### config.mk
export PLATFORM = asap7
export DESIGN_NAME = calib_pulse_gen
export DESIGN_NICKNAME = d
export VERILOG_FILES = /design/src/rtl/calib_pulse_pkg.sv /design/src/rtl/calib_trg_sync.sv /design/src/rtl/calib_pulse_gen.sv
export SDC_FILE = /design/constraint.sdc
export NUM_CORES = 1
export LEC_CHECK = 0
export BUFFER_PORTS_ARGS = -buffer_cell BUFx2_ASAP7_75t_R
export CAP_MARGIN = 20
export CELL_PAD_IN_SITES_DETAIL_PLACEMENT = 1
export CELL_PAD_IN_SITES_GLOBAL_PLACEMENT = 1
export CORE_MARGIN = 1
export CORE_UTILIZATION = 35
export CORNER = TC
export DETAILED_ROUTE_END_ITERATION = 10
export GPL_TIMING_DRIVEN = 0
export PLACE_DENSITY = 0.71
export SETUP_SLACK_MARGIN = 5.0
export SLEW_MARGIN = 20
export SYNTH_ARGS = -nofsm -noshare
export SYNTH_HDL_FRONTEND = slang
export SYNTH_SLANG_ARGS = --single-unit
### constraint.sdc
# times in ps, capacitances in fF
create_clock -name CLK -period 300 [get_ports CLK]
set_input_delay 15 -clock CLK [delete_from_list [all_inputs] [get_ports CLK]]
set_output_delay 15 -clock CLK [all_outputs]
set_load 3 [all_outputs]
### src/rtl/calib_pulse_pkg.sv
// Shared types and defaults for the calibration pulse generator.
package calib_pulse_pkg;

   localparam int DW_DEF    = 8;
   localparam int CNT_W_DEF = 16;

   localparam int                DROP_W   = 8;
   localparam logic [DROP_W-1:0] DROP_MAX = 8'd255;

   typedef enum logic [1:0] {
      IDLE = 2'd0,
      DLY  = 2'd1,
      PLS  = 2'd2,
      HOLD = 2'd3
   } state_e;

   localparam logic [1:0] ST_IDLE = IDLE;
   localparam logic [1:0] ST_DLY  = DLY;
   localparam logic [1:0] ST_PLS  = PLS;
   localparam logic [1:0] ST_HOLD = HOLD;

endpackage

### src/rtl/calib_trg_sync.sv
// Two-flop synchroniser for an asynchronous LV trigger followed by a
// rising-edge detector; edge_req is high for one cycle per rising edge.
module calib_trg_sync (
   input  logic CLK,
   input  logic RST_N,
   input  logic trg,
   output logic edge_req
);

   logic s1, s2, s3;

   always_ff @(posedge CLK or negedge RST_N) begin
      if (!RST_N) begin
         {s3, s2, s1} <= 3'b000;
      end else begin
         {s3, s2, s1} <= {s2, s1, trg};
      end
   end

   assign edge_req = s2 & ~s3;

endmodule

### src/rtl/calib_pulse_gen.sv
// Calibration pulse sequencer: delay, pulse, hold-off per accepted trigger,
// with accepted/dropped counters for slow-control readback.
module calib_pulse_gen
   import calib_pulse_pkg::*;
#(
   parameter int DW    = DW_DEF,
   parameter int CNT_W = CNT_W_DEF
) (
   input  logic              CLK,
   input  logic              RST_N,
   input  logic              ENABLE,
   input  logic              TRG_EXT,
   input  logic              TRG_INJ,
   input  logic              SW_EXT,
   input  logic              SW_INJ,
   input  logic [DW-1:0]     DELAY,
   input  logic [DW-1:0]     WIDTH,
   input  logic [DW-1:0]     HOLDOFF,
   input  logic              CNT_CLR,
   output logic              EXT_PULSE,
   output logic              INJ_PULSE,
   output logic              BUSY,
   output logic [CNT_W-1:0]  PLS_CNT,
   output logic [DROP_W-1:0] DROP_CNT,
   output logic [1:0]        DBG_STATE
);

   logic          edge_ext, edge_inj;
   logic          ext_req, inj_req, any_req;
   logic          accept, drop;
   logic [1:0]    state;
   logic [DW-1:0] cnt, width_q, hold_q;
   logic [DW-1:0] width_in_m1, width_q_m1;
   logic          mask_ext, mask_inj;

   calib_trg_sync u_sync_ext (
      .CLK      (CLK),
      .RST_N    (RST_N),
      .trg      (TRG_EXT),
      .edge_req (edge_ext)
   );

   calib_trg_sync u_sync_inj (
      .CLK      (CLK),
      .RST_N    (RST_N),
      .trg      (TRG_INJ),
      .edge_req (edge_inj)
   );

   // Requests are one-cycle strobes with no back-pressure: one arriving in
   // IDLE with ENABLE high is accepted, one arriving while busy is dropped.
   assign ext_req = edge_ext | SW_EXT;
   assign inj_req = edge_inj | SW_INJ;
   assign any_req = ext_req | inj_req;
   assign accept  = ENABLE && (state == ST_IDLE) && any_req;
   assign drop    = ENABLE && (state != ST_IDLE) && any_req;

   // A zero width still produces a single-cycle pulse.
   assign width_in_m1 = (WIDTH == '0)   ? '0 : WIDTH - DW'(1);
   assign width_q_m1  = (width_q == '0) ? '0 : width_q - DW'(1);

   always_ff @(posedge CLK or negedge RST_N) begin
      if (!RST_N) begin
         state     <= ST_IDLE;
         cnt       <= '0;
         width_q   <= '0;
         hold_q    <= '0;
         mask_ext  <= 1'b0;
         mask_inj  <= 1'b0;
         EXT_PULSE <= 1'b0;
         INJ_PULSE <= 1'b0;
      end else if (!ENABLE) begin
         state     <= ST_IDLE;
         cnt       <= '0;
         EXT_PULSE <= 1'b0;
         INJ_PULSE <= 1'b0;
      end else begin
         case (state)
            ST_IDLE: begin
               if (accept) begin
                  mask_ext <= ext_req;
                  mask_inj <= inj_req;
                  width_q  <= WIDTH;
                  hold_q   <= HOLDOFF;
                  if (DELAY == '0) begin
                     state     <= ST_PLS;
                     cnt       <= width_in_m1;
                     EXT_PULSE <= ext_req;
                     INJ_PULSE <= inj_req;
                  end else begin
                     state <= ST_DLY;
                     cnt   <= DELAY - DW'(1);
                  end
               end
            end
            ST_DLY: begin
               if (cnt == '0) begin
                  state     <= ST_PLS;
                  cnt       <= width_q_m1;
                  EXT_PULSE <= mask_ext;
                  INJ_PULSE <= mask_inj;
               end else begin
                  cnt <= cnt - DW'(1);
               end
            end
            ST_PLS: begin
               if (cnt == '0) begin
                  EXT_PULSE <= 1'b0;
                  INJ_PULSE <= 1'b0;
                  if (hold_q == '0) begin
                     state <= ST_IDLE;
                  end else begin
                     state <= ST_HOLD;
                     cnt   <= hold_q - DW'(1);
                  end
               end else begin
                  cnt <= cnt - DW'(1);
               end
            end
            ST_HOLD: begin
               if (cnt == '0) begin
                  state <= ST_IDLE;
               end else begin
                  cnt <= cnt - DW'(1);
               end
            end
            default: state <= ST_IDLE;
         endcase
      end
   end

   // Clear wins over a same-cycle increment.
   always_ff @(posedge CLK or negedge RST_N) begin
      if (!RST_N) begin
         PLS_CNT  <= '0;
         DROP_CNT <= '0;
      end else if (CNT_CLR) begin
         PLS_CNT  <= '0;
         DROP_CNT <= '0;
      end else begin
         if (accept) begin
            PLS_CNT <= PLS_CNT + CNT_W'(1);
         end
         if (drop && (DROP_CNT != DROP_MAX)) begin
            DROP_CNT <= DROP_CNT + DROP_W'(1);
         end
      end
   end

   assign BUSY      = (state != ST_IDLE);
   assign DBG_STATE = state;

endmodule

### asap7_excerpts/config.mk
# Excerpt of asap7/config.mk
# The design's config.mk overrides what is set with ?=.
export DONT_USE_CELLS          = *x1p*_ASAP7* *xp*_ASAP7*
export DONT_USE_CELLS          += SDF* ICG*
export IO_PLACER_H             ?= M4
export IO_PLACER_V             ?= M5
export PLACE_DENSITY ?= 0.60
export MIN_ROUTING_LAYER       ?= M2
export MIN_CLK_ROUTING_LAYER   ?= M4
export MAX_ROUTING_LAYER       ?= M7
### asap7_excerpts/tech.lef
# Excerpt of asap7/lef/asap7_tech_1x_201209.lef
LAYER M1
  TYPE ROUTING ;
  DIRECTION VERTICAL ;
  PITCH 0.036 ;
  WIDTH 0.018 ;
END M1
LAYER M2
  TYPE ROUTING ;
  DIRECTION HORIZONTAL ;
  WIDTH 0.018 ;
  PITCH 0.045 0.036 ;
END M2
LAYER M3
  TYPE ROUTING ;
  DIRECTION VERTICAL ;
  PITCH 0.036 ;
  WIDTH 0.018 ;
END M3
LAYER M4
  TYPE ROUTING ;
  DIRECTION HORIZONTAL ;
  PITCH 0.048 ;
  WIDTH 0.024 ;
END M4
LAYER M5
  TYPE ROUTING ;
  DIRECTION VERTICAL ;
  PITCH 0.048 ;
  WIDTH 0.024 ;
END M5
LAYER M6
  TYPE ROUTING ;
  DIRECTION HORIZONTAL ;
  PITCH 0.064 ;
  WIDTH 0.032 ;
END M6
LAYER M7
  TYPE ROUTING ;
  DIRECTION VERTICAL ;
  PITCH 0.064 ;
  WIDTH 0.032 ;
  TYPE ROUTING ;
  DIRECTION VERTICAL ;
END M7
# Excerpt of asap7/lef/asap7sc7p5t_28_R_1x_220121a.lef
SITE asap7sc7p5t
  CLASS CORE ;
  SIZE 0.054 BY 0.270 ;
END asap7sc7p5t
### asap7_excerpts/setRC.tcl
# Excerpt of asap7/setRC.tcl
# Resistance in kohm and capacitance in fF, per um of wire. Final timing uses extracted values instead.
set_layer_rc -layer M2 -resistance 4.62311E-02 -capacitance 1.84542E-01
set_layer_rc -layer M3 -resistance 3.63251E-02 -capacitance 1.53955E-01
set_layer_rc -layer M4 -resistance 2.03083E-02 -capacitance 1.89434E-01
set_layer_rc -layer M5 -resistance 1.93005E-02 -capacitance 1.71593E-01
set_layer_rc -layer M6 -resistance 1.18619E-02 -capacitance 1.76146E-01
set_layer_rc -layer M7 -resistance 1.25311E-02 -capacitance 1.47030E-01
set_wire_rc -signal -resistance 3.23151E-02 -capacitance 1.73323E-01
set_wire_rc -clock -resistance 5.13971E-02 -capacitance 1.44549E-01
### asap7_excerpts/cells.lib
/* Parts of the Liberty data used for synthesis and timing (excerpt, values as in the source). It
   holds, for a selection of cell families, the type with the most total area after synthesis (run
   1). It also covers part of the worst setup path after synthesis (run 1). Delay tables are given
   for some arcs of that path, cut to the rows and columns near its slews and loads. Of an arc's
   conditions, only those that set its delay on the path are kept. Further tables are examples, with
   their first few index points only. Units and nominal conditions, the same in each file, are given
   once. Everything else is left out. */
/* asap7/lib/NLDM/asap7sc7p5t_AO_RVT_TT_nldm_211120.lib.gz */
library (asap7sc7p5t_AO_RVT_TT_nldm_211120) {
  delay_model : table_lookup;
  capacitive_load_unit (1,ff);
  leakage_power_unit : "1pW";
  time_unit : "1ps";
  voltage_unit : "1V";
  nom_temperature : 25;
  nom_voltage : 0.7;
  operating_conditions (PVT_0P7V_25C) {
    process : 1;
    temperature : 25;
    voltage : 0.7;
  }
  lu_table_template (delay_template_7x7_x1) {
    variable_1 : input_net_transition;
    variable_2 : total_output_net_capacitance;
  }
  cell (AO211x2_ASAP7_75t_R) {
    area : 0.23328;
    pin (Y) {
      direction : output;
      function : "(A1 * A2) + (B) + (C)";
      max_capacitance : 92.16;
      timing () {
        related_pin : "C";
        timing_sense : positive_unate;
        timing_type : combinational;
        when : "(A1 * !A2 * !B)";
        cell_fall (delay_template_7x7_x1) {
          index_1 ("10, 20");
          index_2 ("1.44, 2.88, 5.76");
          values ( \
            "23.9031, 27.3672, 33.1034", \
            "26.8414, 30.2974, 36.0272" \
          );
        }
      }
    }
    pin (A1) {
      direction : input;
      capacitance : 0.904652;
    }
    pin (A2) {
      direction : input;
      capacitance : 0.85239;
    }
    pin (B) {
      direction : input;
      capacitance : 0.820134;
    }
    pin (C) {
      direction : input;
      capacitance : 0.859869;
    }
  }
  cell (AO21x1_ASAP7_75t_R) {
    area : 0.08748;
    leakage_power () {
      value : 121.333;
    }
    pin (Y) {
      direction : output;
      function : "(A1 * A2) + (B)";
      max_capacitance : 46.08;
    }
    pin (A1) {
      direction : input;
      capacitance : 0.556025;
    }
    pin (A2) {
      direction : input;
      capacitance : 0.57002;
    }
    pin (B) {
      direction : input;
      capacitance : 0.570737;
    }
  }
}
/* asap7/lib/NLDM/asap7sc7p5t_SEQ_RVT_TT_nldm_220123.lib */
library (asap7sc7p5t_SEQ_RVT_TT_nldm_220123) {
  lu_table_template (delay_template_7x7) {
    variable_1 : input_net_transition;
    variable_2 : total_output_net_capacitance;
  }
  power_lut_template (passive_power_template_7x1) {
    variable_1 : input_transition_time;
  }
  cell (DFFASRHQNx1_ASAP7_75t_R) {
    area : 0.37908;
    leakage_power () {
      value : 288.555;
    }
    pin (QN) {
      direction : output;
      function : "IQN";
      max_capacitance : 46.08;
      timing () {
        related_pin : "CLK";
        timing_sense : non_unate;
        timing_type : rising_edge;
        cell_fall (delay_template_7x7) {
          index_1 ("5, 10");
          index_2 ("1.44, 2.88, 5.76");
          values ( \
            "58.133, 67.2161, 80.6453", \
            "59.8579, 68.9454, 82.3745" \
          );
        }
      }
    }
    pin (CLK) {
      direction : input;
      capacitance : 0.462899;
      internal_power () {
        when : "(!D * !RESETN * !SETN * !QN)";
        rise_power (passive_power_template_7x1) {
          index_1 ("5, 10, 20");
          values ( \
            "0.267014, 0.264108, 0.259228" \
          );
        }
      }
    }
    pin (D) {
      direction : input;
      capacitance : 0.561679;
    }
    pin (RESETN) {
      direction : input;
      capacitance : 0.73979;
    }
    pin (SETN) {
      direction : input;
      capacitance : 1.07945;
    }
    ff (IQN,IQNN) {
      clear : "!SETN";
      clocked_on : "CLK";
      next_state : "!D";
      preset : "!RESETN";
    }
  }
}
/* asap7/lib/NLDM/asap7sc7p5t_SIMPLE_RVT_TT_nldm_211120.lib.gz */
library (asap7sc7p5t_SIMPLE_RVT_TT_nldm_211120) {
  lu_table_template (delay_template_7x7_x1) {
    variable_1 : input_net_transition;
    variable_2 : total_output_net_capacitance;
  }
  cell (AND3x1_ASAP7_75t_R) {
    area : 0.08748;
    leakage_power () {
      value : 100.76;
    }
    pin (Y) {
      direction : output;
      function : "(A * B * C)";
      max_capacitance : 46.08;
    }
    pin (A) {
      direction : input;
      capacitance : 0.589755;
    }
    pin (B) {
      direction : input;
      capacitance : 0.553015;
    }
    pin (C) {
      direction : input;
      capacitance : 0.55229;
    }
  }
  cell (NAND2x2_ASAP7_75t_R) {
    area : 0.1458;
    pin (Y) {
      direction : output;
      function : "(!A) + (!B)";
      max_capacitance : 92.16;
      timing () {
        related_pin : "B";
        timing_sense : negative_unate;
        timing_type : combinational;
        cell_rise (delay_template_7x7_x1) {
          index_1 ("10, 20, 40");
          index_2 ("1.44, 2.88, 5.76");
          values ( \
            "10.295, 13.3457, 19.2224", \
            "13.4508, 16.9193, 22.8014", \
            "17.9853, 22.6464, 30.0821" \
          );
        }
      }
    }
    pin (A) {
      direction : input;
      capacitance : 1.92205;
    }
    pin (B) {
      direction : input;
      capacitance : 2.03952;
    }
  }
  cell (OR5x1_ASAP7_75t_R) {
    area : 0.11664;
    pin (Y) {
      direction : output;
      function : "(A) + (B) + (C) + (D) + (E)";
      max_capacitance : 46.08;
      timing () {
        related_pin : "E";
        timing_sense : positive_unate;
        timing_type : combinational;
        cell_fall (delay_template_7x7_x1) {
          index_1 ("20, 40");
          index_2 ("2.88, 5.76");
          values ( \
            "60.2208, 72.0801", \
            "63.4548, 75.3126" \
          );
        }
      }
    }
    pin (A) {
      direction : input;
      capacitance : 0.516661;
    }
    pin (B) {
      direction : input;
      capacitance : 0.469667;
    }
    pin (C) {
      direction : input;
      capacitance : 0.468006;
    }
    pin (D) {
      direction : input;
      capacitance : 0.468636;
    }
    pin (E) {
      direction : input;
      capacitance : 0.505944;
    }
  }
  cell (XOR2x2_ASAP7_75t_R) {
    area : 0.16038;
    leakage_power () {
      value : 239.295;
    }
    pin (Y) {
      direction : output;
      function : "(A * !B) + (!A * B)";
      max_capacitance : 92.16;
    }
    pin (A) {
      direction : input;
      capacitance : 0.920837;
    }
    pin (B) {
      direction : input;
      capacitance : 0.972031;
    }
  }
}
; Cells and area after synthesis (run 1), for the excerpt's cell types
[synth_cell_usage]
columns = cell, count, total_area_um2
row1 = DFFASRHQNx1, 60, 22.745
row2 = AO21x1, 32, 2.799
row3 = XOR2x2, 17, 2.726
row4 = AND3x1, 27, 2.362
row5 = OR5x1, 6, 0.700
row6 = AO211x2, 2, 0.467
row7 = NAND2x2, 1, 0.146
row8 = types not in the excerpt (32), 259, 24.553
row9 = all cells, 404, 56.498

; Cell delays on the worst setup path before layout (run 1)
; OpenSTA, ideal clock, no wires.
[synth_launch]
path_kind = register to register
launch_clk_at_ps = 0.0
[synth_arcs]
columns = cell, arc, edge_in_out, in_slew_ps, fanout, output_load_fF, cell_delay_ps, out_arrival_ps
row1 = DFFASRHQNx1, CLK to QN, rise to fall, 0.0, 5, 3.64, 69.1, 69.1
row2 = OR5x1, D to Y, fall to fall, 43.0, 4, 2.18, 60.1, 129.1
row3 = OR3x1, B to Y, fall to fall, 26.9, 1, 0.86, 33.2, 162.3
row4 = AO211x2, C to Y, fall to fall, 13.4, 7, 4.51, 31.6, 193.9
row5 = OR5x1, E to Y, fall to fall, 21.2, 4, 2.90, 60.5, 254.4
row6 = OR4x1, D to Y, fall to fall, 31.9, 1, 2.04, 48.4, 302.8
row7 = NAND2x2, B to Y, fall to rise, 23.3, 1, 0.56, 12.0, 314.8
[synth_capture]
arrival_time_ps = 314.8
required_ps = 278.9
setup_slack_ps = -35.9

==> impl_metrics.yaml, run 1 <==
yosys:
  netlist_area_um2: 56.5
  synth_compound_area_frac: 0.202
  synth_most_common_cell: "DFFASRHQNx1"
  seq_area_frac_synth: 0.403
  synth.top_cells.by_count: "DFFASRHQNx1 (60), INVx1 (43), AO21x1 (32), AND3x1 (27), AND2x2 (23)"
  ys_warn_count: 1
  synth_cells: 404
  yosysTopAreaCell: "DFFASRHQNx1"
  synth-xor-area-share: 0.0852
  synth_seq_cells: 60
  ys_top_cells_by_area: "DFFASRHQNx1 (40%), AO21x1 (5.0%), XOR2x2 (4.8%), AND3x1 (4.2%), XNOR2x2 (3.7%)"
  synth_comb_area_leader: "simple AND/OR/NAND/NOR gates"
  avgSynthCellArea_um2: 0.140
  synth_fa_ha_area_frac: 0.00232
  synth_top_area_frac: 0.403
  async_reset_ff_frac: 1.00
  synth_top_flop_cell: "DFFASRHQNx1"
  ys_types: 39
  synthSimpleGateAreaFrac: 0.247
route:
  dr.pass1.iters: 2
  wire_per_inst_um: 1.88
  drt_iter0_drc: 104
  antenna_left: 0
  route.vias.total: 4621
  avgViaCountPerCell: 6.40
  wirelength_um: 1350
  drc: 0
power_and_ir_drop:
  p_int_mw: 0.806
  power_switching_mw: 0.515
  p_sw_frac: 0.390
  pwr-share-comb: 0.614
  powerDensity_nw_per_um2: 17300
  seq_power_share: 0.251
  pwr-share-clk: 0.134
  p_leak_nw: 59.3
  ir_drop_uv: 4180
sta:
  grt_setup_unrepaired: "yes"
  post-route-min-period_ps: 313
  min_period_over_period: 1.04
  hold_viol_final: 0
  drv_slew: 0
  relSlewSlack: 0.705
  worst_pin_slew_ps: 94.4
  skew_ps: 4.26
  finalWorstSetupSlack_ps: -13.0
  setup_violations: 4
  fmax_mhz: 3200
placed_design:
  placed_cell_area_um2: 66.7
  dp_hpwl_um: 968
  routabilityCongestion: 0.534
  portBuffers: 58
  place_inst: 615
layout:
  drive_above_1_share: 0.463
  final_cells: 722
  utilization: 0.488
  num-fill-cells: 1108
  seqCellArea_um2: 22.7
  multi_input_area_um2: 30.8
  diodes: 0
  syn_to_final_growth_pct: 35.5
  final_nets: 657
  postLayoutCellArea_um2: 76.5
floorplanning:
  io_pins: 61
  core_region_area_um2: 157
  start_util: 0.360
  die_h_um: 14.7
  die_area_um2: 216
  die_x_um: 14.7
  rows: 46
global_route:
  grt_first_pass_wirelength_um: 2130
  grt_pass1_vias: 4505
  busiest_layer: "M2"
  grt_util_m3: 0.160
  grt_overflow: 0
  grt_max_degree: 25
  gr-usage-m2: 0.168
  grt_util_m4: 0.0179
  grt.total_usage: 0.0774
cts:
  cts_sinks: 60
  clockRootBuffer: "BUFx4"
  cts_tree: "built"
  cts_buffer_depth: 2
  clock_latency_ps: 63
  htreeDepth: 3
  clkSlewWorstSetupHoldPaths_ps: 22
  numCtsBuffers: 9
critical_path:
  cp.required_ps: 346
  critPathLaunch: "PLS_CNT[5]"
  cp-end-kind: "flop"
  cp-start-kind: "flop"
  cp_max_fo: 4
  path_class: "reg -> reg"
  r2r_start: "PLS_CNT[5]"
  arrival_ps: 359
outcome:
  status: "finished with violations"
  failed_checks: "setup timing"
flow_run:
  cap_violations: 0
min_path:
  hold_path.class: "in -> reg"
  hold_start: "DELAY[0]"
## state kept, by name, summed over array words and instances (netlist names), 2 cells and up
register,cells
cnt,8
PLS_CNT,16
DROP_CNT,8
width_q,8
hold_q,8
DBG_STATE,2
## logic make-up after synthesis
logic type                 Yosys count
AOI/OAI and AO/OA                  100
xor gates and xnor gates            30
DFF                                 60
buffers and inverters               62
and+or+nand+nor                    150
adders and majority gates            1
other                                1
## cell usage in the layout, fill, tap and decap left out, types with 20 or more instances in the layout
master / count
TIEHIx1: 60
NOR2x1: 20
AND2x2: 21
BUFx3: 45
AO21x1: 32
INVx1: 40
OR3x1: 20
BUFx2: 116
DFFASRHQNx1: 60
AND3x1: 26
## repair_timing
action                                  4_1_cts  5_1_grt
setup buffers                                28       17
hold endpoints to repair                     54        0
hold buffers                                 48        0
pin swaps                                    10       12
endpoints found under the setup margin       22       29
resized for setup                            11        9
## critical path, cell delays in order (launching register included)
cell	delay (ps)
DFFASRHQNx1	64
OR5x1	55
OR3x1	33
AO211x2	27
OR5x1	58
OR4x1	46
NAND2x2	12
## worst paths after layout
path | cells past startpoint | endpoint | slack (ps)
hold / removal | 4 | cnt[0] | 4
hold reg to reg | 1 | u_sync_inj.s2 | 47
max in group asynchronous | 6 | cnt[6] | 232
setup / recovery | 6 | PLS_CNT[15] | -13
setup reg to reg | 6 | PLS_CNT[15] | -13
min in group asynchronous | 5 | PLS_CNT[5] | 10
## stage by stage
| step | total power [mW] | hold WS, ps | TNS [ps] | setup WS [ps] |
|---|---|---|---|---|
| finish | 1.32 | 3.80 | -24.4 | -13.0 |
| global route | 1.37 | 0.201 | -52.7 | -19.3 |
| CTS | 1.27 | 1.46 | -27.6 | -14.5 |
| detailed placement | 1.00 | 20.6 | -208 | -46.5 |
| global placement | 0.992 | 20.5 | -158 | -44.3 |
| floorplan | 0.898 | -6.16 | -53.3 | -31.8 |
## final cells by class
type	count	share of cell area
buffer	17	0.0225
timing repair buffer	153	0.162
multi-input combinational	281	0.402
inverter	43	0.0257
tap	92	0.0350
sequential	60	0.297
clock buffer	13	0.0185
tie	60	0.0343
clock inverter	3	0.00324
## per-layer routing
layer  wire, µm  part of all wire
M7            0                 0
M4           75             0.055
M5           55             0.041
M6            0                 0
M3          687              0.51
M2          535              0.40
## power by group through the flow
stage	clock network, mW	logic (mW)	registers, mW
finish	0.178	0.812	0.332
detailed placement	0	0.644	0.357
global placement	0	0.638	0.354
CTS	0.179	0.753	0.339
global route	0.188	0.846	0.337
floorplan	0	0.553	0.345
Note: power is estimated with default switching activity, not from simulation.
==> run 2, diff against run 1 <==
Clock period 300 ps to 255 ps, I/O delays scaled along.
==> impl_metrics.yaml, run 2 (synthesized netlist as in run 1, its figures left out) <==
cts:
  clock_latency_ps: 63
  clkSlewWorstSetupHoldPaths_ps: 21
  clockRootBuffer: "BUFx4"
  cts_tree: "built"
  cts_sinks: 60
  cts_buffer_depth: 2
  numCtsBuffers: 9
  htreeDepth: 3
layout:
  diodes: 0
  syn_to_final_growth_pct: 45.0
  drive_above_1_share: 0.515
  top_register: "PLS_CNT"
  final_cells: 758
  largest_register_ffs: 16
  layout_commonest_cell: "BUFx2"
  final_nets: 693
  final_cell_mix: "BUFx2 (119), DFFASRHQNx1 (60), TIEHIx1 (60)"
  utilization: 0.522
global_route:
  grt_pass1_vias: 4585
  grt.total_usage: 0.0793
  grt_max_degree: 25
  grt_first_pass_wirelength_um: 2200
  grt_overflow: 0
sta:
  finalWorstSetupSlack_ps: -67.3
  grt_setup_unrepaired: "yes"
  min_period_over_period: 1.26
  relSlewSlack: 0.762
  fmax_mhz: 3100
  post-route-min-period_ps: 322
  skew_ps: 4.20
  hold_viol_final: 0
  drv_slew: 0
  worst_pin_slew_ps: 76.2
  setup_violations: 28
power_and_ir_drop:
  p_leak_nw: 68.1
  seq_power_share: 0.225
  ir_drop_uv: 5580
  p_int_mw: 1.07
  power_switching_mw: 0.652
  powerDensity_nw_per_um2: 21100
  pwr-share-clk: 0.134
  p_sw_frac: 0.377
  pwr-share-comb: 0.641
route:
  wire_per_inst_um: 1.88
  dr.pass1.iters: 4
  avgViaCountPerCell: 6.34
  drc: 0
  route.vias.total: 4808
  wirelength_um: 1430
  antenna_left: 0
  drt_iter0_drc: 57
critical_path:
  cpPeakStageDelay_ps: 64
  crit_family: "simple AND/OR/NAND/NOR gates"
  cpMostUsedCell: "OR5x1"
  slowest_stage: "DFFASRHQNx1"
  path_class: "reg -> reg"
  crit_chain: "OR5x1 > OR3x1 > AO211x2 > OR5x1 > OR4x1 > NAND2x2"
  r2r_cells: 6
  reg2reg_slack_ps: -67
  cp_max_fo: 4
  cp_num_buf_inv: 0
  cp-end-kind: "flop"
  r2r_start: "PLS_CNT[5]"
  arrival_ps: 367
  cp.required_ps: 299
  cp-start-kind: "flop"
  r2r_end: "PLS_CNT[15]"
placed_design:
  portBuffers: 58
  routabilityCongestion: 0.534
  place_inst: 615
  dp_hpwl_um: 967
min_path:
  worstHoldEndpoint: "cnt[2]"
  hold_start: "DELAY[2]"
  hold_depth: 5
  hold_path.class: "in -> reg"
outcome:
  failed_checks: "setup timing"
  status: "finished with violations"
floorplanning:
  die_x_um: 14.7
  core_region_area_um2: 157
  start_util: 0.360
  die_area_um2: 216
  io_pins: 61
  rows: 46
  die_h_um: 14.7
flow_run:
  cap_violations: 0
[run 2: per-layer routing]
| metal | up-vias | wire, µm | global-route usage |
|---|---|---|---|
| M1 | 1853 | - | - |
| M2 | 2706 | 559 | 0.177 |
| M3 | 201 | 737 | 0.164 |
| M4 | 48 | 81 | 0.0210 |
| M5 | 0 | 46 | 0.0242 |
| M6 | 0 | 0 | 0 |
| M7 | - | 0 | 0 |
[run 2: final cells by class]
type                    instances  area (µm²)
fillers                      1089        75.0
multi-input cells             281        31.5
flip-flops and latches         60        22.7
repair buffers                188        16.4
well taps                      92        2.68
tie cells                      60        2.62
plain buffers                  18        2.03
inverters                      43        2.03
clock buffers                  14        1.75
clock inverters                 2       0.160
[run 2: repair_timing]
item,4_1_cts,5_1_grt
endpoints found under the hold margin,64,6
pin swaps,22,18
hold buffers,48,6
endpoints found under the setup margin,48,44
setup buffers,48,24
cloned,0,2
gates resized for setup,19,34
[run 2: stage by stage]
step           setup slack, ps  total power [mW]  cell area [µm²]  setup TNS, ps  hold WS [ps]
2_1_floorplan            -76.0              1.08             59.7           -690         -8.41
3_3_place_gp             -90.5              1.19             66.6          -1341          18.3
3_5_place_dp             -92.9              1.20             67.2          -1397          18.3
4_1_cts                  -68.2              1.60             77.8           -775         0.295
5_1_grt                  -73.4              1.79             81.9           -988        -0.252
6_report                 -67.3              1.73             81.9           -768          2.91
[run 2: power groups by stage]
stage / Sequential [mW] / Clock (mW) / Combinational (mW)
after floorplan: 0.407 / 0 / 0.671
after global placement: 0.418 / 0 / 0.772
after detailed placement: 0.420 / 0 / 0.780
after CTS: 0.384 / 0.235 / 0.986
after global routing: 0.393 / 0.244 / 1.15
final: 0.388 / 0.231 / 1.11
[run 2: how the worst max path moves through the flow]
stage / startpoint / to / cells past startpoint
after floorplan: PLS_CNT[4] / PLS_CNT[15] / 6
after global placement: PLS_CNT[4] / PLS_CNT[15] / 6
after detailed placement: PLS_CNT[4] / PLS_CNT[15] / 6
after CTS: PLS_CNT[1] / PLS_CNT[15] / 6
after global routing: PLS_CNT[5] / PLS_CNT[15] / 6
final: PLS_CNT[5] / PLS_CNT[15] / 6
[run 2: tightest hold or removal path, cell delays in order]
cell and delay, ps:
BUFx2 18, OAI21x1 7, AND2x2 18, OA22x2 17
OAI22x1 8
